File: config.mk
export PLATFORM = asap7
export DESIGN_NAME = uart_receiver
export DESIGN_NICKNAME = d
export VERILOG_FILES = /design/src/rtl/uart_pkg.sv /design/src/rtl/uart_baud_tick_gen.sv /design/src/rtl/uart_receiver.sv
export SDC_FILE = /design/constraint.sdc
export NUM_CORES = 1
export LEC_CHECK = 0
export ABC_AREA = 1
export BUFFER_PORTS_ARGS = -buffer_cell BUFx4_ASAP7_75t_R
export CAP_MARGIN = 20
export CORE_ASPECT_RATIO = 1.1
export CORE_UTILIZATION = 56
export CORNER = TC
export CTS_CLUSTER_DIAMETER = 20
export DETAILED_ROUTE_END_ITERATION = 8
export PLACE_DENSITY = 0.88
export SKIP_CTS_REPAIR_TIMING = 1
export SLEW_MARGIN = 25
export SYNTH_ARGS = -nofsm -noshare
export SYNTH_HDL_FRONTEND = slang
export SYNTH_SLANG_ARGS = --single-unit
File: constraint.sdc
# times in ps, capacitances in fF
create_clock -name clk -period 380 [get_ports clk]
set_clock_uncertainty 15 [all_clocks]
set_input_delay 19 -clock clk [delete_from_list [all_inputs] [get_ports clk]]
set_output_delay 19 -clock clk [all_outputs]
set_load 5 [all_outputs]
File: src/rtl/uart_pkg.sv
// Shared types, baud table and select decoders for the UART receiver.
// The baud divisor is computed at elaboration time from the clock frequency.
package uart_pkg;

   typedef enum logic [2:0] {StIdle, StStart, StData, StParity, StStop} rx_state_e;
   typedef enum logic [1:0] {Stop1, Stop15, Stop2} stop_e;
   typedef enum logic [1:0] {ParNone, ParEven, ParOdd} parity_e;

   localparam int unsigned NumBaudSel = 16;

   function automatic int unsigned baud_of(input logic [3:0] sel);
      case (sel)
         4'd0:    return 300;
         4'd1:    return 1200;
         4'd2:    return 2400;
         4'd3:    return 4800;
         4'd4:    return 9600;
         4'd5:    return 19200;
         4'd6:    return 38400;
         4'd7:    return 57600;
         4'd8:    return 115200;
         4'd9:    return 230400;
         4'd10:   return 460800;
         4'd11:   return 921600;
         default: return 115200;
      endcase
   endfunction

   // Rounded clk_freq / (oversamp * baud).
   function automatic int unsigned baud_divisor(input int unsigned clk_freq,
                                                input int unsigned oversamp,
                                                input logic [3:0]  sel);
      int unsigned den;
      den = oversamp * baud_of(sel);
      return (clk_freq + den / 2) / den;
   endfunction

   function automatic logic [3:0] data_bits(input logic [2:0] sel);
      case (sel)
         3'd0:    return 4'd5;
         3'd1:    return 4'd6;
         3'd2:    return 4'd7;
         default: return 4'd8;
      endcase
   endfunction

   function automatic stop_e stop_mode(input logic [1:0] sel);
      case (sel)
         2'd0:    return Stop1;
         2'd1:    return Stop15;
         default: return Stop2;
      endcase
   endfunction

   function automatic parity_e parity_mode(input logic [1:0] sel);
      case (sel)
         2'd1:    return ParEven;
         2'd2:    return ParOdd;
         default: return ParNone;
      endcase
   endfunction

endpackage

File: src/rtl/uart_baud_tick_gen.sv
// Oversampling tick generator: one-cycle s_tick every D clocks for the selected baud rate.
// A change of baud_rate_sel restarts the count from zero.
module uart_baud_tick_gen
   import uart_pkg::*;
#(
   parameter int unsigned CLK_FREQ = 100_000_000,
   parameter int unsigned OVERSAMP = 16
) (
   input  logic       clk,
   input  logic       reset,
   input  logic [3:0] baud_rate_sel,
   output logic       s_tick
);

   // Sel 0 (300 baud) has the largest divisor, so it sets the counter width.
   localparam int unsigned CntW = $clog2(baud_divisor(CLK_FREQ, OVERSAMP, 4'd0) + 1);

   logic [CntW-1:0] div_tab [NumBaudSel];
   logic [CntW-1:0] div_m1;
   logic [CntW-1:0] cnt_q, cnt_d;
   logic [3:0]      sel_q;
   logic            sel_changed;

   for (genvar g = 0; g < NumBaudSel; g++) begin : g_div
      assign div_tab[g] = CntW'(baud_divisor(CLK_FREQ, OVERSAMP, 4'(g)) - 1);
   end

   assign div_m1      = div_tab[baud_rate_sel];
   assign sel_changed = (baud_rate_sel != sel_q);

   always_comb begin
      cnt_d = cnt_q + CntW'(1);
      if (sel_changed || cnt_q == div_m1) begin
         cnt_d = '0;
      end
   end

   assign s_tick = (cnt_q == div_m1) && !sel_changed;

   always_ff @(posedge clk) begin
      if (reset) begin
         cnt_q <= '0;
         sel_q <= baud_rate_sel;
      end else begin
         cnt_q <= cnt_d;
         sel_q <= baud_rate_sel;
      end
   end

endmodule

File: src/rtl/uart_receiver.sv
// Configurable UART receiver: 5-8 data bits, none/even/odd parity, 1/1.5/2 stop bits,
// sampling mid-bit using 16x oversampling ticks from the integrated baud generator.
module uart_receiver
   import uart_pkg::*;
#(
   parameter int unsigned CLK_FREQ = 100_000_000,
   parameter int unsigned OVERSAMP = 16
) (
   input  logic       clk,
   input  logic       reset,
   input  logic       rx,
   input  logic [3:0] baud_rate_sel,
   input  logic [2:0] dbit_select_i,
   input  logic [1:0] sbit_select_i,
   input  logic [1:0] parity_select_i,
   output logic       s_tick,
   output logic       rx_done_tick,
   output logic [7:0] rx_dout,
   output logic       parity_error,
   output logic       frame_error
);

   rx_state_e  state_q, state_d;
   logic       rx_meta_q, rx_sync_q;
   logic [4:0] s_q, s_d;
   logic [2:0] n_q, n_d;
   logic [7:0] shreg_q, shreg_d;
   logic [3:0] nbits_q, nbits_d;
   stop_e      stop_q, stop_d;
   parity_e    par_q, par_d;
   logic       p_err_q, p_err_d;
   logic       f_err_q, f_err_d;
   logic       done_q, done_d;
   logic [7:0] dout_q, dout_d;
   logic       perr_q, perr_d;
   logic       ferr_q, ferr_d;
   logic       finish;

   uart_baud_tick_gen #(
      .CLK_FREQ(CLK_FREQ),
      .OVERSAMP(OVERSAMP)
   ) u_tick_gen (
      .clk          (clk),
      .reset        (reset),
      .baud_rate_sel(baud_rate_sel),
      .s_tick       (s_tick)
   );

   always_comb begin
      state_d = state_q;
      s_d     = s_q;
      n_d     = n_q;
      shreg_d = shreg_q;
      nbits_d = nbits_q;
      stop_d  = stop_q;
      par_d   = par_q;
      p_err_d = p_err_q;
      f_err_d = f_err_q;
      done_d  = 1'b0;
      dout_d  = dout_q;
      perr_d  = perr_q;
      ferr_d  = ferr_q;
      finish  = 1'b0;
      case (state_q)
         StIdle: begin
            if (!rx_sync_q) begin
               nbits_d = data_bits(dbit_select_i);
               stop_d  = stop_mode(sbit_select_i);
               par_d   = parity_mode(parity_select_i);
               s_d     = '0;
               shreg_d = '0;
               p_err_d = 1'b0;
               f_err_d = 1'b0;
               state_d = StStart;
            end
         end
         StStart: begin
            if (s_tick) begin
               if (s_q == 5'd7) begin
                  s_d     = '0;
                  n_d     = '0;
                  state_d = rx_sync_q ? StIdle : StData;
               end else begin
                  s_d = s_q + 5'd1;
               end
            end
         end
         StData: begin
            if (s_tick) begin
               if (s_q == 5'd15) begin
                  s_d     = '0;
                  shreg_d = {rx_sync_q, shreg_q[7:1]};
                  n_d     = n_q + 3'd1;
                  if ({1'b0, n_q} == nbits_q - 4'd1) begin
                     state_d = (par_q == ParNone) ? StStop : StParity;
                  end
               end else begin
                  s_d = s_q + 5'd1;
               end
            end
         end
         StParity: begin
            if (s_tick) begin
               if (s_q == 5'd15) begin
                  s_d = '0;
                  // Unused low bits of shreg are zero, so its XOR covers only the data bits.
                  if (rx_sync_q != ((^shreg_q) ^ (par_q == ParOdd))) begin
                     p_err_d = 1'b1;
                  end
                  state_d = StStop;
               end else begin
                  s_d = s_q + 5'd1;
               end
            end
         end
         StStop: begin
            if (s_tick) begin
               s_d = s_q + 5'd1;
               if ((s_q == 5'd15 || s_q == 5'd31) && !rx_sync_q) begin
                  f_err_d = 1'b1;
               end
               finish = (stop_q == Stop1  && s_q == 5'd15) ||
                        (stop_q == Stop15 && s_q == 5'd23) ||
                        (stop_q == Stop2  && s_q == 5'd31);
               if (finish) begin
                  done_d  = 1'b1;
                  dout_d  = shreg_q >> (4'd8 - nbits_q);
                  perr_d  = p_err_d;
                  ferr_d  = f_err_d;
                  state_d = StIdle;
               end
            end
         end
         default: state_d = StIdle;
      endcase
   end

   always_ff @(posedge clk) begin
      if (reset) begin
         state_q   <= StIdle;
         rx_meta_q <= 1'b1;
         rx_sync_q <= 1'b1;
         s_q       <= '0;
         n_q       <= '0;
         shreg_q   <= '0;
         nbits_q   <= 4'd8;
         stop_q    <= Stop1;
         par_q     <= ParNone;
         p_err_q   <= 1'b0;
         f_err_q   <= 1'b0;
         done_q    <= 1'b0;
         dout_q    <= '0;
         perr_q    <= 1'b0;
         ferr_q    <= 1'b0;
      end else begin
         state_q   <= state_d;
         rx_meta_q <= rx;
         rx_sync_q <= rx_meta_q;
         s_q       <= s_d;
         n_q       <= n_d;
         shreg_q   <= shreg_d;
         nbits_q   <= nbits_d;
         stop_q    <= stop_d;
         par_q     <= par_d;
         p_err_q   <= p_err_d;
         f_err_q   <= f_err_d;
         done_q    <= done_d;
         dout_q    <= dout_d;
         perr_q    <= perr_d;
         ferr_q    <= ferr_d;
      end
   end

   assign rx_done_tick = done_q;
   assign rx_dout      = dout_q;
   assign parity_error = perr_q;
   assign frame_error  = ferr_q;

endmodule

* Yosys cells after proc, flatten, opt, wreduce, memory -nomap -nowiden
Memories as Yosys holds them, arrays and structs flattened. Index checks and enable logic that the tools add are counted.
Storage, ports and cells: flip-flop bits (word level) 61, memory bits (read-only) 240, bits of input ports 14, output and inout port bits 12, logic and storage cells 138, memories 1
Cells by class: add/subtract/negate cells 5, $lt $le $gt $ge 1, equal/unequal tests 32, shift-type cells 1, mux-type cells 43, bitwise logic cells 5, reduce and logical (&&, ||, !) cells 33
Memory list:
- (name not given) | depth 16, width 15, read ports 1, clocked after memory_dff 0, wr ports 0, RTL line uart_baud_tick_gen.sv:28 | assign div_m1 = div_tab[baud_rate_sel];
Operators by type and width (count):
- 3-bit 2-to-1 mux | 15
- 15-bit 2-to-1 mux | 2
- 5-bit 2-to-1 mux | 6
- 8-bit 2-to-1 mux | 3
- 2-bit != test (second input constant) | 11
- 5-bit one-hot mux with 4 select lines | 1
- 8-bit one-hot mux with 2 select lines | 1
- 15-bit by 1-bit adder with 15-bit output (second input constant) | 1
- 15-bit == test | 1
- 3-bit one-hot mux with 5 select lines | 1
- 5-bit AND reduction | 3
- 4-bit one-hot mux with 3 select lines | 1
- 5-bit == test (second input constant) | 2
- 10-bit AND reduction | 1
- 3-bit by 2-bit == test with 1-bit output (second input constant) | 3
- 2-bit one-hot mux with 2 select lines | 2
- 2-bit nonzero test | 4
- 8-bit XOR reduction | 1
- 8-bit by 4-bit right shift with 8-bit output | 1
- 1-bit 2-to-1 mux | 7
- 2-bit by 1-bit == test with 1-bit output (second input constant) | 3
- 2-bit == test (second input constant) | 3
- 3-bit by 1-bit == test with 1-bit output (second input constant) | 2
- 2-bit logical NOT | 3
- other kinds (28) | 42

* Depth between registers and ports, before layout
Gate-level depths: netlist of run 1.
depth in word-level cells 8, mapped depth 14, mapped depth without buffers 13

* By module
A second synthesis of run 1 with hierarchy kept.
Unflattened totals: cell total of the unflattened synthesis 491, area total of the unflattened synthesis 62.694 sq um
By module, submodules not included:
- uart_receiver | times used 1, cells an instance 313, area each 38.958 sq um, sequential area each 12.247 sq um
- uart_baud_tick_gen | times used 1, cells an instance 178, area each 23.736 sq um, sequential area each 5.540 sq um

* Least setup slack after synthesis of run 1
Ideal clock, no wire load.
path kind register to register, start register u_tick_gen.cnt_q[0], end register u_tick_gen.cnt_q[13], arrival time 341.0 ps, path slack 3.6 ps, stages on the path, launching flop included 13, path buffers 0, path through DFFHQNx1 > NOR2x1 > NAND2x1 > NOR2x1 > NAND2x1 > NOR2x1 > AND2x2 > NAND2x1 > NOR2x1 > NAND3x1 > NOR2x1 > XOR2x2 > NOR2x1
Between the ends: cells in the longest elaborated chain, start to end 3
Ends and longest elaborated chain:
- start, declared | RTL line uart_baud_tick_gen.sv:20 | logic [CntW-1:0] cnt_q, cnt_d;
- start signal, assigned | RTL line uart_baud_tick_gen.sv:45 | cnt_q <= cnt_d;
- parallel branches: the longest is 3 deep, another holds 15-bit by 1-bit adder with 15-bit output
Parallel ways; which one is timed is not known. A chain may end at the register's enable or synchronous reset.

* Final worst setup path of run 1
Same ends and word-level chain as after synthesis.

==> flow_summary.yaml, run 1 <==
hold_path:
  hp-class: "primary input to register"
pwr:
  p_leak_nw: 71.22
  pwr_density_cell_mw_per_mm2: 6523
  power_mw: 0.4913
  ir_drop_uv: 5181
die:
  core-area_um2: 113.0
  ioPinCount: 26
  die-width_um: 12.26
  num_rows: 41
  initial_core_util_pct: 57.43
  die_area_um2: 162.9
  die_h_um: 13.29
grt:
  track_usage_pct: 8.485
  grt_pass1_wl_um: 1860
  grt_max_degree: 24
  grt-ovfl-total: 0
  grt_pass1_vias: 4235
drt:
  routed_wl_um: 1158
  wl_m2_um: 424
  detail_route.iter0.violations: 104
  ant_nets: 0
  via_per_inst: 6.502
  drc: 0
  vias: 4623
  dr.pass1.iters: 4
  wl_per_cell_um: 1.629
  route.m4.wl_um: 67
  wl_m3_um: 645
sta:
  period_minus_slack_ps: 365.3
  rsz0062_at_grt: "false"
  fin_hold_ws_ps: 4.718
  finalSetupViolCount: 0
  tightest_slew_ps: 119.7
  fmax_ghz: 2.738
  fin_crit_sh_pct: 96.12
  finalHoldViolCount: 0
  max-slew-margin-rel_pct: 62.59
  slew_viol_final: 0
finish:
  fillers: 544
  nNetsFinal: 638
  drive_gt1_share_pct: 28.46
  finalNonFillerCells: 711
  area_delta_synth_final_pct: 16.09
  antennaDiodeCount: 0
cts:
  cts_root_buf: "BUFx4"
  cts_max_level: 3
  cts_buffers: 9
  clock_latency_ps: 63
  cts_sinks: 61
  clk_path_buf_depth: 2
  cts_tree: "done"
  clkTransAtPathRegs_ps: 23
synthesis:
  yosysWarnings: 1
  ys_ff_latch: 61
  syn_area_um2: 64.88
  synthCells: 543
  seq_area_frac_synth_pct: 27.42
  synthesis.nets: 557
  synth.distinct_cells: 34
  avgSynthCellArea_um2: 0.1195
placed_design:
  gp_congestion: 0.5444
  placedCellCount: 649
  numPortBuffers: 25
  dp_hpwl_um: 859
setup_path:
  critPathLaunchType: "register"
  slowest_stage: "DFFHQNx1"
  path_class: "register to register"
  crit_chain: "NOR2x1, NAND2x1, NOR2x1, NAND2x1, NOR2x1, AND2x2, NAND2x1, NOR2x1, NAND3x1, NOR2x1, XOR2x2, NOR2x1"
  max_stage_delay_ps: 59
  crit_required_ps: 419
  cp-end-kind: "register"
  cp.arrival_ps: 404
  crit_top_cell: "NOR2x1"
  crit_path_max_fanout: 4
status:
  outcome: "finished clean"
flow_run:
  drv.max_cap_violation_count: 0
## per-stage QoR
| stage | area (um2) | setup slack (ps) | util [%] | TNS [ps] |
|---|---|---|---|---|
| floorplan | 64.88 | 3.645 | - | 0 |
| global placement | 69.36 | 9.902 | 61.39 | 0 |
| detailed placement | 69.36 | 0.6828 | 61.39 | 0 |
| CTS | 71.59 | -31.80 | 63.36 | -31.80 |
| global route | 75.32 | 1.770 | 66.67 | 0 |
| finish | 75.32 | 14.74 | 66.67 | 0 |
## cell type report
cell class,count,area (um2),area share (%)
inverters,88,4.170,5.536
clock buffers,13,1.983,2.633
repair buffers,87,7.669,10.18
multi-input cells,377,41.06,54.51
flip-flops and latches,61,17.80,23.64
clock inverters,3,0.2479,0.3291
well taps,82,2.391,3.175
## state kept, by name, indices dropped and copies added (netlist names), 2 cells and up
| register | count |
|---|---|
| u_tick_gen.cnt_q | 15 |
| rx_dout | 8 |
| shreg_q | 8 |
| s_q | 5 |
| nbits_q | 4 |
| u_tick_gen.sel_q | 4 |
| n_q | 3 |
| state_q | 3 |
| par_q | 2 |
| stop_q | 2 |
## where the power goes
part | switching, mW | internal [mW]
logic | 0.0699 | 0.0418
clock network | 0.0755 | 0.106
registers | 0.00431 | 0.194
## metal layers
| layer | up-vias | GRT usage [%] | share of wire [%] |
|---|---|---|---|
| M3 | 166 | 18.95 | 56 |
| M2 | 2526 | 17.79 | 37 |
| M7 | - | 0 | 0 |
| M4 | 20 | 2.258 | 5.8 |
| M5 | 0 | 1.860 | 1.7 |
| M6 | 0 | 0 | 0 |
| M1 | 1911 | - | - |
## path summary, 6_finish.rpt
path	endpoint	cells after the start	from	slack, ps
setup / recovery	u_tick_gen.cnt_q[13]	12	u_tick_gen.cnt_q[0]	15
hold / removal	par_q[0]	5	parity_select_i[1]	5
setup reg to reg	u_tick_gen.cnt_q[13]	12	u_tick_gen.cnt_q[0]	15
hold reg to reg	rx_sync_q	1	rx_meta_q	32
## critical path: cells and delay by family (launching register included)
family | cells | cell delay, ps
simple gates | 11 | 244
flops | 1 | 59
xor+xnor | 1 | 35
## layout by cell type, fill, tap and decap left out, types with 5 or more instances in the layout
master / count
DFFHQNx1: 60
BUFx4: 34
AO21x1: 38
XNOR2x2: 5
INVx2: 6
INVx1: 78
NAND3x1: 27
XOR2x2: 27
AND3x1: 17
AND2x2: 10
NAND2x1: 70
OR3x1: 9
AOI21x1: 36
OA211x2: 5
NOR2x2: 6
BUFx3: 31
OR4x1: 9
BUFx2: 30
NOR2x1: 59
OA21x2: 8
OAI21x1: 31
## Yosys cell counts
master / instances / area share [%]
INVx1: 81 / 5.5
NAND2x1: 70 / 9.4
DFFHQNx1: 61 / 27
NOR2x1: 59 / 8.0
AO21x1: 39 / 5.3
AOI21x1: 36 / 6.5
OAI21x1: 31 / 5.6
NAND3x1: 27 / 6.7
XOR2x2: 27 / 6.7
AND3x1: 17 / 2.3
AND2x2: 10 / 1.3
BUFx2: 10 / 1.1
OR3x1: 9 / 1.2
OR4x1: 9 / 1.4
OA21x2: 8 / 1.3
NOR2x2: 6 / 1.3
OA211x2: 5 / 0.90
XNOR2x2: 5 / 1.2
BUFx6f: 4 / 0.90
AO22x1: 3 / 0.61
AOI211x1: 3 / 0.81
INVx2: 3 / 0.27
INVx4: 3 / 0.40
NOR3x1: 3 / 0.74
AO32x1: 2 / 0.36
AOI22x1: 2 / 0.45
BUFx12f: 2 / 0.81
NAND2x2: 2 / 0.45
AND4x1: 1 / 0.16
BUFx3: 1 / 0.13
INVx8: 1 / 0.22
OAI22x1: 1 / 0.22
OR2x2: 1 / 0.13
XNOR2x1: 1 / 0.27
## kinds of logic (layout without fill, tap and decap cells)
group	count (synthesis)	in the layout	share of synthesized area, %
buffers and inverters	105	191	9.326
AND/OR/NAND/NOR	214	214	33.17
AO/OA/AOI/OAI	130	130	21.91
flip-flops	61	61	27.42
XOR/XNOR	33	33	8.180
Power figures use the tool's default switching activity.
==> run 2, diff against run 1 <==
==> constraint.sdc (replaced) <==
# times in ps, capacitances in fF
create_clock -name clk -period 380 [get_ports clk]
set_clock_uncertainty 15 [all_clocks]
set_input_delay 0 -clock clk [delete_from_list [all_inputs] [get_ports clk]]
set_output_delay 0 -clock clk [all_outputs]
set_load 5 [all_outputs]
==> run 2 against run 1 <==
  * Combinational power barely moved
  * Setup slack improved by 0.72 ps
  * Cell area is 1.1% lower
  * Critical path type unchanged
  * Critical endpoint is now state_q[1]
  * Highest routed layer unchanged
==> flow_summary.yaml, run 2 (synthesized netlist as in run 1, its figures left out) <==
status:
  outcome: "finished clean"
cts:
  cts_buffers: 9
  clk_path_buf_depth: 2
  cts_root_buf: "BUFx4"
  cts_max_level: 3
  cts_sinks: 61
  clock_latency_ps: 62
  clkTransAtPathRegs_ps: 21
  cts_tree: "done"
finish:
  largest_reg_flops: 15
  top_register: "u_tick_gen.cnt_q"
  area_delta_synth_final_pct: 14.81
  layout_common_cells: "81 x INVx1, 70 x NAND2x1, 61 x DFFHQNx1"
  nNetsFinal: 633
  drive_gt1_share_pct: 27.08
  fin_util_pct: 65.93
  antennaDiodeCount: 0
  mostFrequentLayoutCell: "INVx1"
hold_path:
  hp-class: "primary input to register"
  min_path_cells: 5
pwr:
  ir_drop_uv: 3510
  pwr_density_cell_mw_per_mm2: 6529
  power_mw: 0.4863
  p_leak_nw: 68.56
setup_path:
  crit_required_ps: 411
  critPathLaunchType: "register"
  cp-startpoint: "u_tick_gen.cnt_q[9]"
  cp-end-kind: "register"
  reg2regPathDepth: 12
  endpoint: "state_q[1]"
  rrSetupSlack_ps: 15
  crit_path_max_fanout: 16
  cp.arrival_ps: 395
  reg2reg_from: "u_tick_gen.cnt_q[9]"
  r2r-end: "state_q[1]"
  path_class: "register to register"
flow_run:
  drv.max_cap_violation_count: 0
die:
  die_area_um2: 162.9
  ioPinCount: 26
  die_h_um: 13.29
  core-area_um2: 113.0
  num_rows: 41
  die-width_um: 12.26
  initial_core_util_pct: 57.43
placed_design:
  gp_congestion: 0.5349
  dp_hpwl_um: 860.9
  pre_cts_slack_ps: 14.96
  numPortBuffers: 25
grt:
  track_usage_pct: 8.478
  grt_pass1_vias: 4286
  grt_pass1_wl_um: 1832
  grt_max_degree: 24
  grt-ovfl-total: 0
drt:
  detail_route.iter0.violations: 76
  drc: 0
  wl_per_cell_um: 1.630
  ant_nets: 0
  via_per_inst: 6.494
  dr.pass1.iters: 4
  vias: 4585
  routed_wl_um: 1151
sta:
  slew_viol_final: 0
  setup_ws_ps: 15.46
  rsz0062_at_grt: "false"
  finalHoldViolCount: 0
  fmax_ghz: 2.743
  fin_setup_tns_ps: 0
  fin_crit_sh_pct: 95.93
  finalSetupViolCount: 0
  period_minus_slack_ps: 364.5
  tightest_slew_ps: 128.3
  max-slew-margin-rel_pct: 59.91
## run 2: cell types whose count changed in the layout (fill, tap and decap cells not counted), sizes merged
| cell | previous run | this run |
|---|---|---|
| BUF | 100 | 97 |
| INV | 91 | 89 |
## run 2: layer usage
metal	track usage, %	vias to the layer above	routed length [um]
M1	-	1901	-
M2	17.47	2470	395
M3	19.14	192	644
M4	2.086	22	92
M5	2.086	0	19
M6	0	0	0
M7	0	-	0
## run 2: critical path, cell delays in order (launching register included)
cell	delay [ps]
DFFHQNx1	62
INVx1	25
NAND3x1	27
NAND2x1	20
NAND2x1	16
NOR2x1	13
NAND2x1	17
NOR2x2	22
NAND2x2	28
AOI21x1	15
BUFx3	37
AO21x1	33
AOI21x1	12
## run 2: how the worst min path moves through the flow
stage / start / to / slack (ps)
2_1_floorplan: baud_rate_sel[0] / u_tick_gen.sel_q[0] / -26
3_3_place_gp: baud_rate_sel[3] / u_tick_gen.sel_q[3] / 12
3_5_place_dp: baud_rate_sel[3] / u_tick_gen.sel_q[3] / 13
4_1_cts: baud_rate_sel[3] / u_tick_gen.sel_q[3] / -59
5_1_grt: rx / rx_meta_q / 0.7
6_report: dbit_select_i[0] / nbits_q[3] / 4
## run 2: final cells by class
class | count | area, um2
Inverter | 88 | 4.126
Tap cell | 82 | 2.391
Fill cell | 548 | 38.49
Clock buffer | 15 | 2.027
Timing Repair Buffer | 82 | 7.042
Multi-Input combinational cell | 377 | 41.04
Sequential cell | 61 | 17.79
Clock inverter | 1 | 0.07290
## run 2: report_power, final
group / leakage, nW / switching (mW) / internal (mW)
clock: 2.75 / 0.0714 / 0.101
sequential: 13.4 / 0.00427 / 0.194
combinational: 52.4 / 0.0712 / 0.0439
## run 2: stage by stage
stage	area, um2	instances	hold slack, ps
2_1_floorplan	64.88	543	-25.61
3_3_place_gp	69.21	648	12.00
3_5_place_dp	69.21	648	12.50
4_1_cts	71.31	664	-59.30
5_1_grt	74.49	706	0.6711
6_report	74.49	706	3.698
